$ cat src/rtl/pmu_pkg.sv
// pmu_pkg: shared state, command and tag-state codes for the power manage unit.
// Pulse inputs (*_done, *_req, *_off, new_cmd) are high for exactly one cycle;
// vee_rdy, cmd_head and tag_state are levels sampled on every clock edge.
package pmu_pkg;

    // FSM state codes; the guard states sit at 8/9 so existing debug decoders keep 0..4.
    typedef enum logic [3:0] {
        ST_RDY  = 4'd0,
        ST_INIT = 4'd1,
        ST_REC  = 4'd2,
        ST_SCU  = 4'd3,
        ST_OCU  = 4'd4,
        ST_GRD1 = 4'd8,
        ST_GRD2 = 4'd9,
        ST_END  = 4'd15
    } pmu_state_t;

    // Parsed command codes
    localparam logic [4:0] CMD_QUERYREP = 5'd3;
    localparam logic [4:0] CMD_ACK      = 5'd4;
    localparam logic [4:0] CMD_QUERY    = 5'd10;
    localparam logic [4:0] CMD_QUERYADJ = 5'd11;
    localparam logic [4:0] CMD_SELECT   = 5'd12;
    localparam logic [4:0] CMD_NAK      = 5'd20;
    localparam logic [4:0] CMD_REQ_RN   = 5'd21;
    localparam logic [4:0] CMD_READ     = 5'd22;
    localparam logic [4:0] CMD_WRITE    = 5'd23;
    localparam logic [4:0] CMD_KILL     = 5'd24;
    localparam logic [4:0] CMD_LOCK     = 5'd25;

    // Tag state codes
    localparam logic [3:0] TS_READY        = 4'd1;
    localparam logic [3:0] TS_ARBITRATE    = 4'd2;
    localparam logic [3:0] TS_REPLY        = 4'd3;
    localparam logic [3:0] TS_ACKNOWLEDGED = 4'd4;
    localparam logic [3:0] TS_OPEN         = 4'd5;
    localparam logic [3:0] TS_SECURED      = 4'd6;
    localparam logic [3:0] TS_KILLED       = 4'd7;
    localparam logic [3:0] TS_HALF_KILLED  = 4'd8;
    localparam logic [3:0] TS_HALF_SECURED = 4'd9;

    // Commands that will program the EEPROM and therefore need the VEE supply.
    function automatic logic wr_come_f(input logic [4:0] cmd, input logic [3:0] ts);
        return (cmd == CMD_WRITE) || (cmd == CMD_LOCK) ||
               ((cmd == CMD_KILL) && (ts == TS_HALF_KILLED));
    endfunction

endpackage

$ cat src/rtl/pmu_dly_cnt.sv
// pmu_dly_cnt: loadable up/down counter with clear and a terminal-count compare.
module pmu_dly_cnt #(
    parameter int W = 8
) (
    input  logic         i_clk,
    input  logic         i_srst,
    input  logic         i_clr,
    input  logic         i_load,
    input  logic [W-1:0] i_load_val,
    input  logic         i_en,
    input  logic         i_up,
    input  logic [W-1:0] i_tc_val,
    output logic         o_tc
);

    logic [W-1:0] r_cnt;

    // Clear beats load beats count; the count only moves while enabled.
    always_ff @(posedge i_clk) begin
        if (i_srst) begin
            r_cnt <= '0;
        end else if (i_clr) begin
            r_cnt <= '0;
        end else if (i_load) begin
            r_cnt <= i_load_val;
        end else if (i_en) begin
            r_cnt <= i_up ? (r_cnt + 1'b1) : (r_cnt - 1'b1);
        end
    end

    assign o_tc = (r_cnt == i_tc_val);

endmodule

$ cat src/rtl/pmu_gen2.sv
// pmu_gen2: stage sequencer, clock-gate control and VEE power check for the tag core.
module pmu_gen2
    import pmu_pkg::*;
#(
    parameter int GUARD1   = 3,
    parameter int GUARD2   = 4,
    parameter int TO_W     = 12,
    parameter int TO_MAX   = 4095,
    parameter int VCHK_WIN = 8
) (
    input  logic       DOUB_BLF,
    input  logic       rst,
    input  logic       tag_status,
    input  logic       init_done,
    input  logic       parse_done,
    input  logic       parse_err,
    input  logic       scu_done,
    input  logic       ocu_done,
    input  logic       dec_done,
    input  logic       new_cmd,
    input  logic       par_div_req,
    input  logic       par_div_off,
    input  logic       ie_60k_req,
    input  logic       ie_60k_off,
    input  logic [4:0] cmd_head,
    input  logic [3:0] tag_state,
    input  logic       vee_rdy,
    output logic       init_en,
    output logic       dec_en,
    output logic       scu_en,
    output logic       ocu_en,
    output logic       div_en,
    output logic       K60_EN,
    output logic       vee_req,
    output logic       vchk_en,
    output logic       vee_err,
    output logic       stage_to,
    output logic [3:0] pmu_state_o
);

    localparam int GW = $clog2(((GUARD1 > GUARD2) ? GUARD1 : GUARD2) + 1);
    localparam logic [GW-1:0] G1_LOAD = GW'(GUARD1 - 1);
    localparam logic [GW-1:0] G2_LOAD = GW'(GUARD2 - 1);
    // Watchdog fires in the TO_MAX-th cycle of a stage (count starts at 0 on entry).
    localparam logic [TO_W-1:0] WD_TC = TO_W'((TO_MAX == 0) ? 0 : (TO_MAX - 1));
    localparam int SW = $clog2(VCHK_WIN + 1);
    localparam logic [SW-1:0] VCHK_FULL = SW'(VCHK_WIN);

    pmu_state_t r_state, w_state_next;
    logic          w_grd_load, w_grd_en, w_grd_tc;
    logic [GW-1:0] w_grd_load_val;
    logic          w_wd_clr, w_wd_tc, w_in_stage, w_stage_done, w_to_fire;
    logic          w_wr_come, w_vee_ok;
    logic          r_div_en, r_k60_en, r_vee_req, r_vchk_en, r_vee_err, r_stage_to;
    logic [SW-1:0] r_stab;

    assign w_in_stage   = (r_state == ST_SCU) || (r_state == ST_OCU);
    assign w_stage_done = ((r_state == ST_SCU) && scu_done) || ((r_state == ST_OCU) && ocu_done);
    // A done pulse in the expiry cycle wins, and a kill request pre-empts the timeout.
    assign w_to_fire    = (TO_MAX != 0) && w_in_stage && w_wd_tc && !w_stage_done && !tag_status;
    assign w_wr_come    = wr_come_f(cmd_head, tag_state);
    assign w_vee_ok     = (r_stab == VCHK_FULL);

    // State register; reset also overrides any pending kill request.
    always_ff @(posedge DOUB_BLF) begin
        if (rst) begin
            r_state <= ST_RDY;
        end else begin
            r_state <= w_state_next;
        end
    end

    // Next-state logic; tag_status is applied last so it overrides every other transition.
    always_comb begin
        w_state_next = r_state;
        case (r_state)
            ST_RDY:  w_state_next = ST_INIT;
            ST_INIT: if (init_done) w_state_next = ST_REC;
            ST_REC:  if (parse_done && !parse_err) w_state_next = ST_GRD1;
            ST_GRD1: if (w_grd_tc) w_state_next = ST_SCU;
            ST_SCU: begin
                if (scu_done) w_state_next = ST_GRD2;
                else if (w_to_fire) w_state_next = ST_REC;
            end
            ST_GRD2: if (w_grd_tc) w_state_next = ST_OCU;
            ST_OCU: begin
                if (ocu_done || w_to_fire) w_state_next = ST_REC;
            end
            ST_END:  w_state_next = ST_END;
            default: w_state_next = ST_REC;
        endcase
        if (tag_status) begin
            w_state_next = ST_END;
        end
    end

    // Guard counter is loaded on entry to a guard state, then counts down to zero.
    always_comb begin
        w_grd_load     = 1'b0;
        w_grd_load_val = G1_LOAD;
        if ((w_state_next == ST_GRD1) && (r_state != ST_GRD1)) begin
            w_grd_load     = 1'b1;
            w_grd_load_val = G1_LOAD;
        end else if ((w_state_next == ST_GRD2) && (r_state != ST_GRD2)) begin
            w_grd_load     = 1'b1;
            w_grd_load_val = G2_LOAD;
        end
    end

    assign w_grd_en = (r_state == ST_GRD1) || (r_state == ST_GRD2);
    assign w_wd_clr = (w_state_next != r_state);

    pmu_dly_cnt #(.W(GW)) u_guard_cnt (
        .i_clk      (DOUB_BLF),
        .i_srst     (rst),
        .i_clr      (1'b0),
        .i_load     (w_grd_load),
        .i_load_val (w_grd_load_val),
        .i_en       (w_grd_en),
        .i_up       (1'b0),
        .i_tc_val   ('0),
        .o_tc       (w_grd_tc)
    );

    pmu_dly_cnt #(.W(TO_W)) u_wd_cnt (
        .i_clk      (DOUB_BLF),
        .i_srst     (rst),
        .i_clr      (w_wd_clr),
        .i_load     (1'b0),
        .i_load_val ('0),
        .i_en       (w_in_stage),
        .i_up       (1'b1),
        .i_tc_val   (WD_TC),
        .o_tc       (w_wd_tc)
    );

    // Clock gating: divider off wins over request, 60 kHz request wins over off.
    always_ff @(posedge DOUB_BLF) begin
        if (rst) begin
            r_div_en <= 1'b1;
            r_k60_en <= 1'b0;
        end else begin
            if (new_cmd || par_div_off) r_div_en <= 1'b0;
            else if (par_div_req || dec_done) r_div_en <= 1'b1;
            if (ie_60k_req) r_k60_en <= 1'b1;
            else if (ie_60k_off) r_k60_en <= 1'b0;
        end
    end

    // VEE request/check flags; a fresh dec_done outranks any simultaneous clear.
    always_ff @(posedge DOUB_BLF) begin
        if (rst) begin
            r_vee_req  <= 1'b0;
            r_vchk_en  <= 1'b0;
            r_vee_err  <= 1'b0;
            r_stage_to <= 1'b0;
        end else begin
            r_stage_to <= w_to_fire;
            if (dec_done) r_vee_req <= w_wr_come;
            else if (ocu_done || w_to_fire) r_vee_req <= 1'b0;
            if (dec_done) r_vchk_en <= w_wr_come;
            else if (scu_done || w_to_fire) r_vchk_en <= 1'b0;
            if (scu_done) r_vee_err <= r_vchk_en && !w_vee_ok;
        end
    end

    // Stability counter: consecutive vee_rdy cycles, saturating at the window length.
    always_ff @(posedge DOUB_BLF) begin
        if (rst) begin
            r_stab <= '0;
        end else if (!vee_rdy) begin
            r_stab <= '0;
        end else if (r_stab != VCHK_FULL) begin
            r_stab <= r_stab + 1'b1;
        end
    end

    assign init_en     = (r_state == ST_INIT);
    assign dec_en      = (r_state == ST_REC);
    assign scu_en      = (r_state == ST_SCU);
    assign ocu_en      = (r_state == ST_OCU);
    assign div_en      = r_div_en;
    assign K60_EN      = r_k60_en;
    assign vee_req     = r_vee_req;
    assign vchk_en     = r_vchk_en;
    assign vee_err     = r_vee_err;
    assign stage_to    = r_stage_to;
    assign pmu_state_o = r_state;

endmodule
$ cat config.mk
export PLATFORM = asap7
export DESIGN_NAME = pmu_gen2
export DESIGN_NICKNAME = d
export VERILOG_FILES = /design/src/rtl/pmu_pkg.sv /design/src/rtl/pmu_dly_cnt.sv /design/src/rtl/pmu_gen2.sv
export SDC_FILE = /design/constraint.sdc
export NUM_CORES = 1
export LEC_CHECK = 0
export BUFFER_PORTS_ARGS = -buffer_cell BUFx2_ASAP7_75t_R
export CORE_MARGIN = 1
export CORE_UTILIZATION = 55
export CORNER = WC
export DETAILED_ROUTE_END_ITERATION = 8
export HOLD_SLACK_MARGIN = 8.0
export PLACE_DENSITY = 0.85
export SKIP_LAST_GASP = 1
export SYNTH_ARGS = -nofsm -noshare
export SYNTH_HDL_FRONTEND = slang
export SYNTH_HIERARCHICAL = 1
export SYNTH_MINIMUM_KEEP_SIZE = 0
export SYNTH_SLANG_ARGS = --single-unit
$ cat constraint.sdc
# times in ps, capacitances in fF
create_clock -name DOUB_BLF -period 920 [get_ports DOUB_BLF]
set_input_delay 46 -clock DOUB_BLF [delete_from_list [all_inputs] [get_ports DOUB_BLF]]
set_output_delay 46 -clock DOUB_BLF [all_outputs]
set_load 2 [all_outputs]
-- Word level (Yosys, flattened, before mapping)
Cells that the tools add are included.
- output and inout port bits: 14
- word-level logic and storage cells: 88
- flip-flop bits (word level): 29
- input port bits: 24
- $add $sub $neg: 3
- equal/unequal tests: 19
- bitwise gates (word level): 1
- mux-type cells: 23
- reduce and logical (&&, ||, !) cells: 32
- operator list (cell ; number):
    4-bit two-way mux ; 8
    4-bit one-hot mux with 8 select lines ; 1
    4-bit == test (second input constant) ; 7
    5-bit == test (second input constant) ; 3
    12-bit by 1-bit adder with 12-bit output (second input constant) ; 1
    12-bit == test (second input constant) ; 1
    1-bit two-way mux ; 12
    4-bit inequality test (second input constant) ; 3
    1-bit logical AND ; 10
    2-bit nonzero test ; 5
    1-bit logical OR ; 9
    4-bit by 2-bit == test with 1-bit output (second input constant) ; 2
    3-bit two-way mux ; 2
    4-bit by 1-bit adder with 4-bit output (second input constant) ; 1
    4-bit by 1-bit == test with 1-bit output (second input constant) ; 1
    4-bit by 3-bit == test with 1-bit output (second input constant) ; 1
    1-bit logical NOT ; 4
    4-bit logical NOT ; 1
    4-bit inequality test ; 1
    2-bit OR reduction ; 2
    3-bit logical NOT ; 1
    3-bit by 1-bit subtractor with 3-bit output (second input constant) ; 1
    1-bit NOT ; 1

-- Longest topological paths before layout
Gate-level depths: netlist (run 1).
- word-level depth: 15
- depth in mapped cells: 14
- mapped depth without buffers: 13

-- By module
The synthesis (run 1) kept the hierarchy.
- modules (own cells, without submodules) (module ; cells each ; area each (sq um) ; times used ; seq. area each (sq um)):
    pmu_dly_cnt (u_wd_cnt) ; 159 ; 19.216 ; 1 ; 3.499
    pmu_gen2 ; 127 ; 14.172 ; 1 ; 4.082
    pmu_dly_cnt (u_guard_cnt) ; 30 ; 3.674 ; 1 ; 0.875

-- Least setup slack after synthesis (run 1)
OpenSTA, ideal clock, no wires.
- kind: reg2reg
- start point: reg u_wd_cnt.r_cnt[0]
- end point: reg u_wd_cnt.r_cnt[11]
- stages on the path, launching flop included: 14
- required time: 890.2 ps
- buffers on the path: 1
- period minus slack after synthesis: 694.3 ps
- arrival time: 664.5 ps
- slack: 225.7 ps
- library setup time: 29.8 ps
- cell sequence: DFFHQNx1 BUFx2 XOR2x2 AND5x1 AND5x1 OA211x2 OR5x1 AO21x1 OR5x1 NOR2x1 AND3x1 AND2x2 OA211x2 AO221x1
- word-level cells in the longest chain between the ends: 10
- elaborated cells on any way between the ends: 13
- classes of those cells: add/sub: 1; eq/ne: 2; mux: 5; reduce/logical: 5
- ends and longest elaborated chain (element ; line ; source):
    start: declaration ; pmu_dly_cnt.sv:16 ; logic [W-1:0] r_cnt;
    start signal: assignment ; pmu_dly_cnt.sv:25 ; r_cnt <= i_load_val;
    start signal: assignment ; pmu_dly_cnt.sv:27 ; r_cnt <= i_up ? (r_cnt + 1'b1) : (r_cnt - 1'b1);
    12-bit == test * ; pmu_dly_cnt.sv:31 ; assign o_tc = (r_cnt == i_tc_val);
    net w_wd_tc ; pmu_gen2.sv:52 ; logic w_wd_clr, w_wd_tc, w_in_stage, w_stage_done, w_to_fire;
    1-bit logical AND * (3 in series) ; pmu_gen2.sv:60 ; assign w_to_fire = (TO_MAX != 0) && w_in_stage && w_wd_tc && !w_stage_done && !tag_status;
    4-bit two-way mux / 1-bit logical OR (equally long branches) ; pmu_gen2.sv:83, pmu_gen2.sv:87 ;
    4-bit two-way mux, on equally long branches ; pmu_gen2.sv:82, pmu_gen2.sv:87 ;
    4-bit one-hot mux with 8 select lines * ; pmu_gen2.sv:76 ; case (r_state)
    4-bit two-way mux * ; pmu_gen2.sv:92 ; if (tag_status) begin
    4-bit inequality test * ; pmu_gen2.sv:111 ; assign w_wd_clr = (w_state_next != r_state);
    net w_wd_clr ; pmu_gen2.sv:52 ;
    2-bit OR reduction (no line) * ; - ;
The timed path passes the listed nets; every way through them passes the cells marked *.
A chain may end at the register's enable or synchronous reset.

-- Final worst setup path (run 1)
Ends and elaborated chain as after synthesis.

==> results of run 1 <==
## stage by stage
step	total power, mW	worst slack [ps]	hold slack (ps)
floorplan	0.0527	226	49.9
global placement	0.0555	224	78.4
detailed placement	0.0558	210	78.6
CTS	0.0811	200	9.93
global route	0.0839	184	8.94
finish	0.0814	193	12.1
## routing by layer
layer,part of all wire,global-route usage,vias up,wire length [µm]
M6,0,0,0,0
M3,0.52,0.194,155,370
M4,0.089,0.0184,23,63
M5,0.032,0.0304,0,23
M2,0.36,0.182,1515,253
M7,0,0,-,0
M1,-,-,1191,-
## flip-flops by register name (all words and copies together), names as in the netlist
register / count
u_guard_cnt/r_cnt: 3
vchk_en: 1
u_wd_cnt/r_cnt: 12
pmu_state_o: 4
r_stab: 4
stage_to: 1
vee_err: 1
vee_req: 1
K60_EN: 1
div_en: 1
## area by class of cell
| type | count | area [µm²] | area share |
|---|---|---|---|
| Sequential cell | 29 | 8.46 | 0.195 |
| Tap cell | 60 | 1.75 | 0.0404 |
| Clock buffer | 7 | 0.919 | 0.0212 |
| Clock inverter | 1 | 0.0729 | 0.00168 |
| Multi-Input combinational cell | 225 | 25.0 | 0.577 |
| Tie cell | 43 | 1.88 | 0.0434 |
| Inverter | 38 | 1.74 | 0.0401 |
| Timing Repair Buffer | 48 | 3.50 | 0.0808 |
## power by group
part / total, mW / internal (mW) / switching [mW]
registers: 0.0329 / 0.0304 / 0.00248
clock network: 0.0259 / 0.0147 / 0.0111
logic: 0.0226 / 0.0122 / 0.00994
total: 0.0814 / 0.0573 / 0.0236
## placed cells by master, fill, tap and decap left out, types with 3 or more instances in the layout
cell      instances
XNOR2x1           3
OR4x1            10
AND4x1           16
OA21x2           16
XOR2x2           19
AND2x2           28
AND5x1            4
TIELOx1          23
NAND2x1           8
OAI21x1           3
OR5x1             7
DFFHQNx1         29
AO21x1           16
OA211x2          10
AO221x1           3
INVx1            34
AND3x1           16
NOR2x1           21
AO22x1            5
AOI21x1           3
INVx2             3
OR3x1            11
BUFx2            53
TIEHIx1          20
XNOR2x2          11
## worst max-delay path by stage
stage	from	to	slack, ps
after floorplan	u_wd_cnt/r_cnt[0]	u_wd_cnt/r_cnt[11]	226
after CTS	u_wd_cnt/r_cnt[0]	u_wd_cnt/r_cnt[11]	200
after detailed placement	u_wd_cnt/r_cnt[0]	u_wd_cnt/r_cnt[11]	210
final	u_wd_cnt/r_cnt[0]	u_wd_cnt/r_cnt[11]	193
after global placement	u_wd_cnt/r_cnt[0]	u_wd_cnt/r_cnt[11]	224
after global routing	u_wd_cnt/r_cnt[1]	u_wd_cnt/r_cnt[11]	184
## cells by family after synthesis
family | count (synthesis) | share of synthesized area
buf+inv | 60 | 0.0952
flops | 29 | 0.228
compound gates | 63 | 0.195
simple gates | 127 | 0.325
fa+ha+maj | 1 | 0.00551
other cells | 2 | 0.00236
xor+xnor | 34 | 0.149
## what timing repair did
action,CTS,global route
hold endpoints to repair,5,2
hold buffers,8,2
endpoints found under the setup margin,0,0
## critical path, stage by stage (launching register included)
cell and delay [ps]:
DFFHQNx1 144, XOR2x2 67, AND5x1 37, AND5x1 30, OA211x2 60, OR5x1 81
AO21x1 38, OR5x1 74, NOR2x1 22, AND3x1 48, AND2x2 33, OA211x2 38
AO221x1 30
==> metrics, run 1 <==
required time of the critical path 972 ps; worst slew pin tran 184 ps; worst-path fanout max 9; Crit Path Class register to register; post-cts resize count 0; # IOs 38; setup violators final 0; final hold viol count 0; worst vdd ir 693 µV; Antenna diodes 0; Final Max Tran Viols 0; register area share after synthesis 0.228; wire per inst 1.58 µm; status completed; Post-Place Cells 433; CP Capture Type register; Post-Route Utilization 0.656; Routed Antenna Nets 0; final net count 415; relative slew slack 0.425; Worst Hold Depth 3; Tot GR Track Use 0.0882; Post-synth ARST share 0; top cells by count, synth INVx1 (34), DFFHQNx1 (29), AND2x2 (28), NOR2x1 (21), XOR2x2 (19); CTS Buf Count 5; initial drt markers 123; global-route wire length before repair 1190 µm; detailed-placement wirelength estimate 538 µm; total congestion overflow 0; reg2reg start u_wd_cnt/r_cnt[0]; Die Area 104 µm²; fin area 43.3 µm²; RSZ-0062 raised after global routing no; fmax 1380 MHz; Leak Pwr 520 nW; starting density of the core 0.561; row cnt 30; Synth area leader DFFHQNx1; vias post-DR 2884; Hold WC Path Type input pin to register; setup bufs post-CTS 0; Buffers on Ports 37; CTS tree done; post-DR vias/cell 6.39; syn_area_per_cell 0.117 µm²; Area contributors post-synth DFFHQNx1 (23%), XOR2x2 (8.2%), AND2x2 (6.6%), NOR2x1 (5.0%), XNOR2x2 (4.8%); RePlAce Congestion 0.587; placed cell area 41.6 µm²; DR pass1 iterations 3; die height 10.2 µm; fill count 373; reg2reg path depth 12; vias in the first global route 2801; top-area cell type share of the netlist area 0.228; Post-synth top flop DFFHQNx1; CTS Root Cell BUFx2; Max Buffers Root-to-Sink 2; CP startpoint kind register; cell with the most instances after synthesis INVx1; non-filler cells, final 451; Cell variety after synth 40; cells after synthesis 316; DR DRC count 0; synthesis-to-layout area growth 16.8%; end of the worst hold path vee_err; worst skew pair latency 77 ps; synth warn 34; clk_skew 9.08 ps; setup_tns 0 ps; Die Wd 10.2 µm; final worst-path cycle share 0.790; # clock sinks 29; clock transition at the registers of the reported paths 50 ps; Tmin final 727 ps; R2R setup slack 193 ps; CTS H-Tree Depth 2; layout cell share with drive strength beyond 1 0.389; Yosys reg bits 29; reg2reg end u_wd_cnt/r_cnt[11]; DRT Wirelength 711 µm; Worst Path Arrival 780 ps; HP Start scu_done; largest net degree at the start of global routing 18; power density over cell area 1880 mW/mm²; Max Cap Viol 0; Core Area 66.0 µm²; Syn Std Cell Area 37.1 µm²
(Power assumes the default switching activity.)
==> run 2, diff against run 1 <==
Settings changed: ABC_AREA from default to 1, PLACE_DENSITY 0.85 to 0.84.
Clock period 920 ps to 675 ps, I/O delays scaled along.
==> metrics, run 2 <==
Synth area leader DFFHQNx1; Tot GR Track Use 0.0874; CTS Buf Count 5; die height 11.1 µm; Worst Hold Depth 4; initial drt markers 52; setup_tns 0 ps; M3 WL 426 µm; setup violators final 0; power density over cell area 2320 mW/mm²; clk_skew 10.5 ps; CTS Root Cell BUFx2; # clock sinks 29; Pint 0.0762 mW; Crit Path Class register to register; Max Cap Viol 0; vias in the first global route 3292; most frequent cells in the layout INVx1 (61), BUFx2 (55), AOI21x1 (39), NAND2x1 (37), NOR2x1 (34); layout cell share with drive strength beyond 1 0.288; setup bufs post-CTS 0; Tmin final 610 ps; Hold WC Path Type input pin to register; Die Area 123 µm²; Routed Antenna Nets 0; Area contributors post-synth DFFHQNx1 (19%), AOI21x1 (10%), NAND2x1 (7.1%), NOR2x1 (6.5%), INVx1 (5.9%); wire per inst 1.54 µm; post-DR vias/cell 6.16; vias post-DR 3340; Final Worst Setup Slack 65.0 ps; synth warn 34; required time of the critical path 731 ps; synthesis-to-layout area growth 14.3%; cell with the most instances after synthesis INVx1; Switching Power 0.0439 mW; status completed; RePlAce Congestion 0.599; final worst-path cycle share 0.904; sequential fraction of design power 0.367; total congestion overflow 0; Worst Path Arrival 666 ps; routed wl M4 79 µm; Max Buffers Root-to-Sink 2; Cell variety after synth 42; Clk pwr share 0.298; Yosys reg bits 29; CP Capture Type register; detailed-placement wirelength estimate 676 µm; DR pass1 iterations 4; CTS H-Tree Depth 2; part of the power in combinational logic 0.335; slowest stage delay, CP 117 ps; global-route wire length before repair 1430 µm; top-area cell type share of the netlist area 0.185; pre-CTS WS 77.1 ps; CTS tree done; top cells by count, synth INVx1 (61), AOI21x1 (39), NAND2x1 (37), NOR2x1 (34), DFFHQNx1 (29); fmax 1640 MHz; Fin Hold WS 12.0 ps; Leak Pwr 561 nW; CP dominant cell by count AOI21x1; syn_area_per_cell 0.116 µm²; DR DRC count 0; Antenna diodes 0; final hold viol count 0; register area share after synthesis 0.185; worst vdd ir 943 µV; worst skew pair latency 81 ps; Crit-path slowest cell DFFHQNx1; # IOs 38; DRT Wirelength 832 µm; cells after synthesis 394; routed length on M2 311 µm; Post-synth top flop DFFHQNx1; RSZ-0062 raised after global routing no; starting density of the core 0.564; Reg with most FFs u_wd_cnt/r_cnt; Final Max Tran Viols 0; most common cell after layout, fill and taps aside INVx1; Post-synth ARST share 0; switch share 0.364; reg2reg path depth 13; row cnt 33; crit path cell chain XNOR2x2 -> OR4x1 -> NOR3x1 -> AND2x2 -> INVx1 -> AOI21x1 -> NAND2x1 -> AOI21x1 -> OAI21x1 -> NAND2x1 -> NAND3x2 -> OR2x2 -> AOI21x1; largest net degree at the start of global routing 17; final net count 500; Core Area 80.8 µm²; Die Wd 11.1 µm; CP startpoint kind register; clock transition at the registers of the reported paths 58 ps; Syn Std Cell Area 45.6 µm²; relative slew slack 0.411; fill count 433; Buffers on Ports 37; worst slew pin tran 189 ps; Largest register FFs 12; worst-path fanout max 12
## run 2: critical path, delay by kind of cell, from the launching register on
| family | cells | cell delay [ps] |
|---|---|---|
| AO/OA/AOI/OAI | 4 | 106 |
| XOR/XNOR | 1 | 69 |
| buffers and inverters | 1 | 17 |
| flip-flops | 1 | 117 |
| AND/OR/NAND/NOR | 7 | 276 |
## run 2: layout make-up
cell class,instances,area [µm²],share of cell area
tie cells,39,1.71,0.0327
clock buffers,6,0.802,0.0154
multi-input cells,279,32.0,0.614
well taps,66,1.92,0.0369
inverters,71,3.40,0.0652
clock inverters,2,0.175,0.00336
flip-flops and latches,29,8.46,0.162
repair buffers,50,3.65,0.0699
## run 2: per-stage QoR
| step | instance area, µm² | instances | power, mW | utilization |
|---|---|---|---|---|
| 2_1_floorplan | 47.2 | 431 | 0.0810 | - |
| 3_3_place_gp | 50.3 | 523 | 0.0847 | 0.623 |
| 3_5_place_dp | 50.3 | 523 | 0.0851 | 0.623 |
| 4_1_cts | 52.0 | 540 | 0.120 | 0.643 |
| 5_1_grt | 52.1 | 542 | 0.124 | 0.645 |
| 6_report | 52.1 | 542 | 0.121 | 0.645 |
## run 2: per-layer routing
layer,GRT usage,part of all wire
M2,0.194,0.37
M6,0,0
M5,0.0164,0.017
M4,0.0296,0.095
M7,0,0
M3,0.182,0.51
## run 2: power groups by stage
stage                     registers (mW)  logic (mW)  clock network (mW)
after floorplan                   0.0442      0.0368                   0
after global placement            0.0459      0.0388                   0
after detailed placement          0.0459      0.0392                   0
after CTS                         0.0442      0.0400              0.0361
after global routing              0.0444      0.0425              0.0376
final                             0.0443      0.0404              0.0360
## run 2: cell families (layout without fill, tap and decap cells)
group / after synthesis / count (layout) / share of synthesized area
AND/OR/NAND/NOR: 145 / 145 / 0.333
AO/OA/AOI/OAI: 107 / 107 / 0.272
buffers and inverters: 84 / 129 / 0.110
flip-flops: 29 / 29 / 0.185
XOR/XNOR: 26 / 26 / 0.0937
other: 2 / 39 / 0.00192
adder cells (fa/ha/maj): 1 / 1 / 0.00448
## run 2: worst paths after layout
kind,from,end,slack (ps)
worst max-delay path,u_wd_cnt/r_cnt[0],u_wd_cnt/r_cnt[5],65
worst min-delay path,new_cmd,div_en,12
worst max register to register,u_wd_cnt/r_cnt[0],u_wd_cnt/r_cnt[5],65
worst min register to register,r_stab[0],r_stab[0],99
## run 2: repair_timing
item                      CTS  global route
hold buffers                9             2
resized for setup           0             0
hold endpoints to repair    5             2
==> run 3, diff against run 2 <==
Settings changed: CORE_ASPECT_RATIO from default to 0.5, PLACE_DENSITY 0.84 to 0.86, SYNTH_HIERARCHICAL 1 to default, SYNTH_MINIMUM_KEEP_SIZE 0 to default.
==> metrics, run 3 <==
worst skew pair latency 74 ps; Multi-input gate area 18.8 µm²; CP Capture Type register; # clock sinks 29; register area share after synthesis 0.280; Worst Path Arrival 649 ps; detailed-placement wirelength estimate 416 µm; Area contributors post-synth DFFHQNx1 (28%), NOR2x2 (7.7%), NOR2x1 (7.0%), NAND2x1 (6.4%), NAND3x1 (5.3%); starting density of the core 0.564; Post-synth top flop DFFHQNx1; DRT Wirelength 508 µm; initial drt markers 18; reg2reg path depth 9; Post-synth ARST share 0; cell with the most instances after synthesis INVx1; setup violators final 0; Sequential Area 8.46 µm²; Post-Place Cells 307; layout cell share with drive strength beyond 1 0.388; vias post-DR 2018; setup bufs post-CTS 0; CTS Root Cell BUFx2; Tmin final 583 ps; CTS tree done; CTS Buf Count 5; wire per inst 1.57 µm; Synth area leader DFFHQNx1; post-cts resize count 0; power density over cell area 2690 mW/mm²; Max Buffers Root-to-Sink 2; CP startpoint kind register; worst-path fanout max 12; Largest register FFs 12; # IOs 38; Syn Std Cell Area 30.2 µm²; RSZ-0062 raised after global routing no; worst slew pin tran 193 ps; status completed; clock transition at the registers of the reported paths 42 ps; pre-CTS WS 101 ps; cells after synthesis 238; synthesis-to-layout area growth 13.7%; top cells by count, synth INVx1 (33), DFFHQNx1 (29), NOR2x1 (24), NAND2x1 (22), NOR2x2 (16); Die Wd 12.5 µm; CTS H-Tree Depth 2; most frequent cells in the layout BUFx2 (53), INVx1 (33), DFFHQNx1 (29), NOR2x1 (24), NAND2x1 (22); routed wl M4 42 µm; non-filler cells, final 324; fmax 1710 MHz; hold buffer count at cts 8; top-area cell type share of the netlist area 0.280; total congestion overflow 0; Buffers on Ports 37; M3 WL 259 µm; required time of the critical path 741 ps; vias in the first global route 2071; final worst-path cycle share 0.864; Die Area 90.3 µm²; Leak Pwr 383 nW; Yosys reg bits 29; most common cell after layout, fill and taps aside BUFx2; Max Cap Viol 0; Routed Antenna Nets 0; fill count 272; routed length on M2 183 µm; DR DRC count 0; Worst Hold Depth 3; clk_skew 6.28 ps; Final Max Tran Viols 0; Post-Route Utilization 0.641; Final Worst Setup Slack 91.8 ps; Tot GR Track Use 0.0749; Core Area 53.5 µm²; Reg with most FFs u_wd_cnt.r_cnt; global-route wire length before repair 864 µm; final hold viol count 0; Hold WC Path Type input pin to register; row cnt 19; post-DR vias/cell 6.23; die height 7.24 µm; Cell variety after synth 35; Crit Path Class register to register; DR pass1 iterations 2; final net count 310; Antenna diodes 0; worst vdd ir 1390 µV; Top Metal Used M5; largest net degree at the start of global routing 13; synth warn 1; syn_area_per_cell 0.127 µm²; Post-Syn Nets 262; setup_tns 0 ps; RePlAce Congestion 0.557; relative slew slack 0.398
run 3: cell types whose count changed after synthesis, moves of 9 or more:
cell / delta
AOI21x1: -28
INVx1: -28
NAND2x1: -15
OAI21x1: -12
AOI22x1: -11
NOR2x1: -10
NOR2x2: +10
AND2x2: -9
run 3: worst paths after layout:
| path | slack, ps | end | startpoint |
|---|---|---|---|
| setup reg to reg | 92 | u_wd_cnt.r_cnt[1] | pmu_state_o[2] |
| setup / recovery | 92 | u_wd_cnt.r_cnt[1] | pmu_state_o[2] |
| hold / removal | 17 | u_guard_cnt.r_cnt[1] | rst |
| hold reg to reg | 100 | r_stab[0] | r_stab[0] |
run 3: final cells by class:
class                   count  share of cell area
multi-input cells         164               0.548
flip-flops and latches     29               0.247
repair buffers             47              0.0999
inverters                  39              0.0570
well taps                  38              0.0323
clock buffers               7              0.0162
run 3: per-stage QoR:
stage / cell area [µm²] / hold WS, ps / total power, mW
final: 34.3 / 17.0 / 0.0924
after global routing: 34.3 / 15.7 / 0.0952
after CTS: 34.1 / 11.8 / 0.0923
after detailed placement: 33.0 / 76.8 / 0.0709
after global placement: 33.0 / 76.2 / 0.0706
after floorplan: 30.2 / 51.1 / 0.0672
run 3: critical path, stage by stage, from the launching register on:
cell and delay [ps]:
DFFHQNx1 160, AND2x2 63, NAND2x1 28, NAND2x2 34, NAND3x1 25, OAI21x1 30, OAI21x1 31, XOR2x1 49
NAND3x2 110, NOR2x1 41
run 3: power by group:
group / internal (mW) / total (mW) / switching [mW]
registers: 0.0417 / 0.0442 / 0.00244
clock network: 0.00910 / 0.0223 / 0.0132
logic: 0.0105 / 0.0259 / 0.0151
run 3: cell families after synthesis:
kind of cell              count (synthesis)  synth area share
AOI/OAI and AO/OA                        38             0.143
xor gates and xnor gates                 13            0.0696
buffers and inverters                    45            0.0967
DFF                                      29             0.280
and+or+nand+nor                         113             0.411
run 3: layer usage:
layer / track usage / up-vias
M4: 0.0314 / 29
M5: 0.0304 / 0
M6: 0 / 0
M1: - / 852
M7: 0 / -
M2: 0.148 / 1052
M3: 0.157 / 85
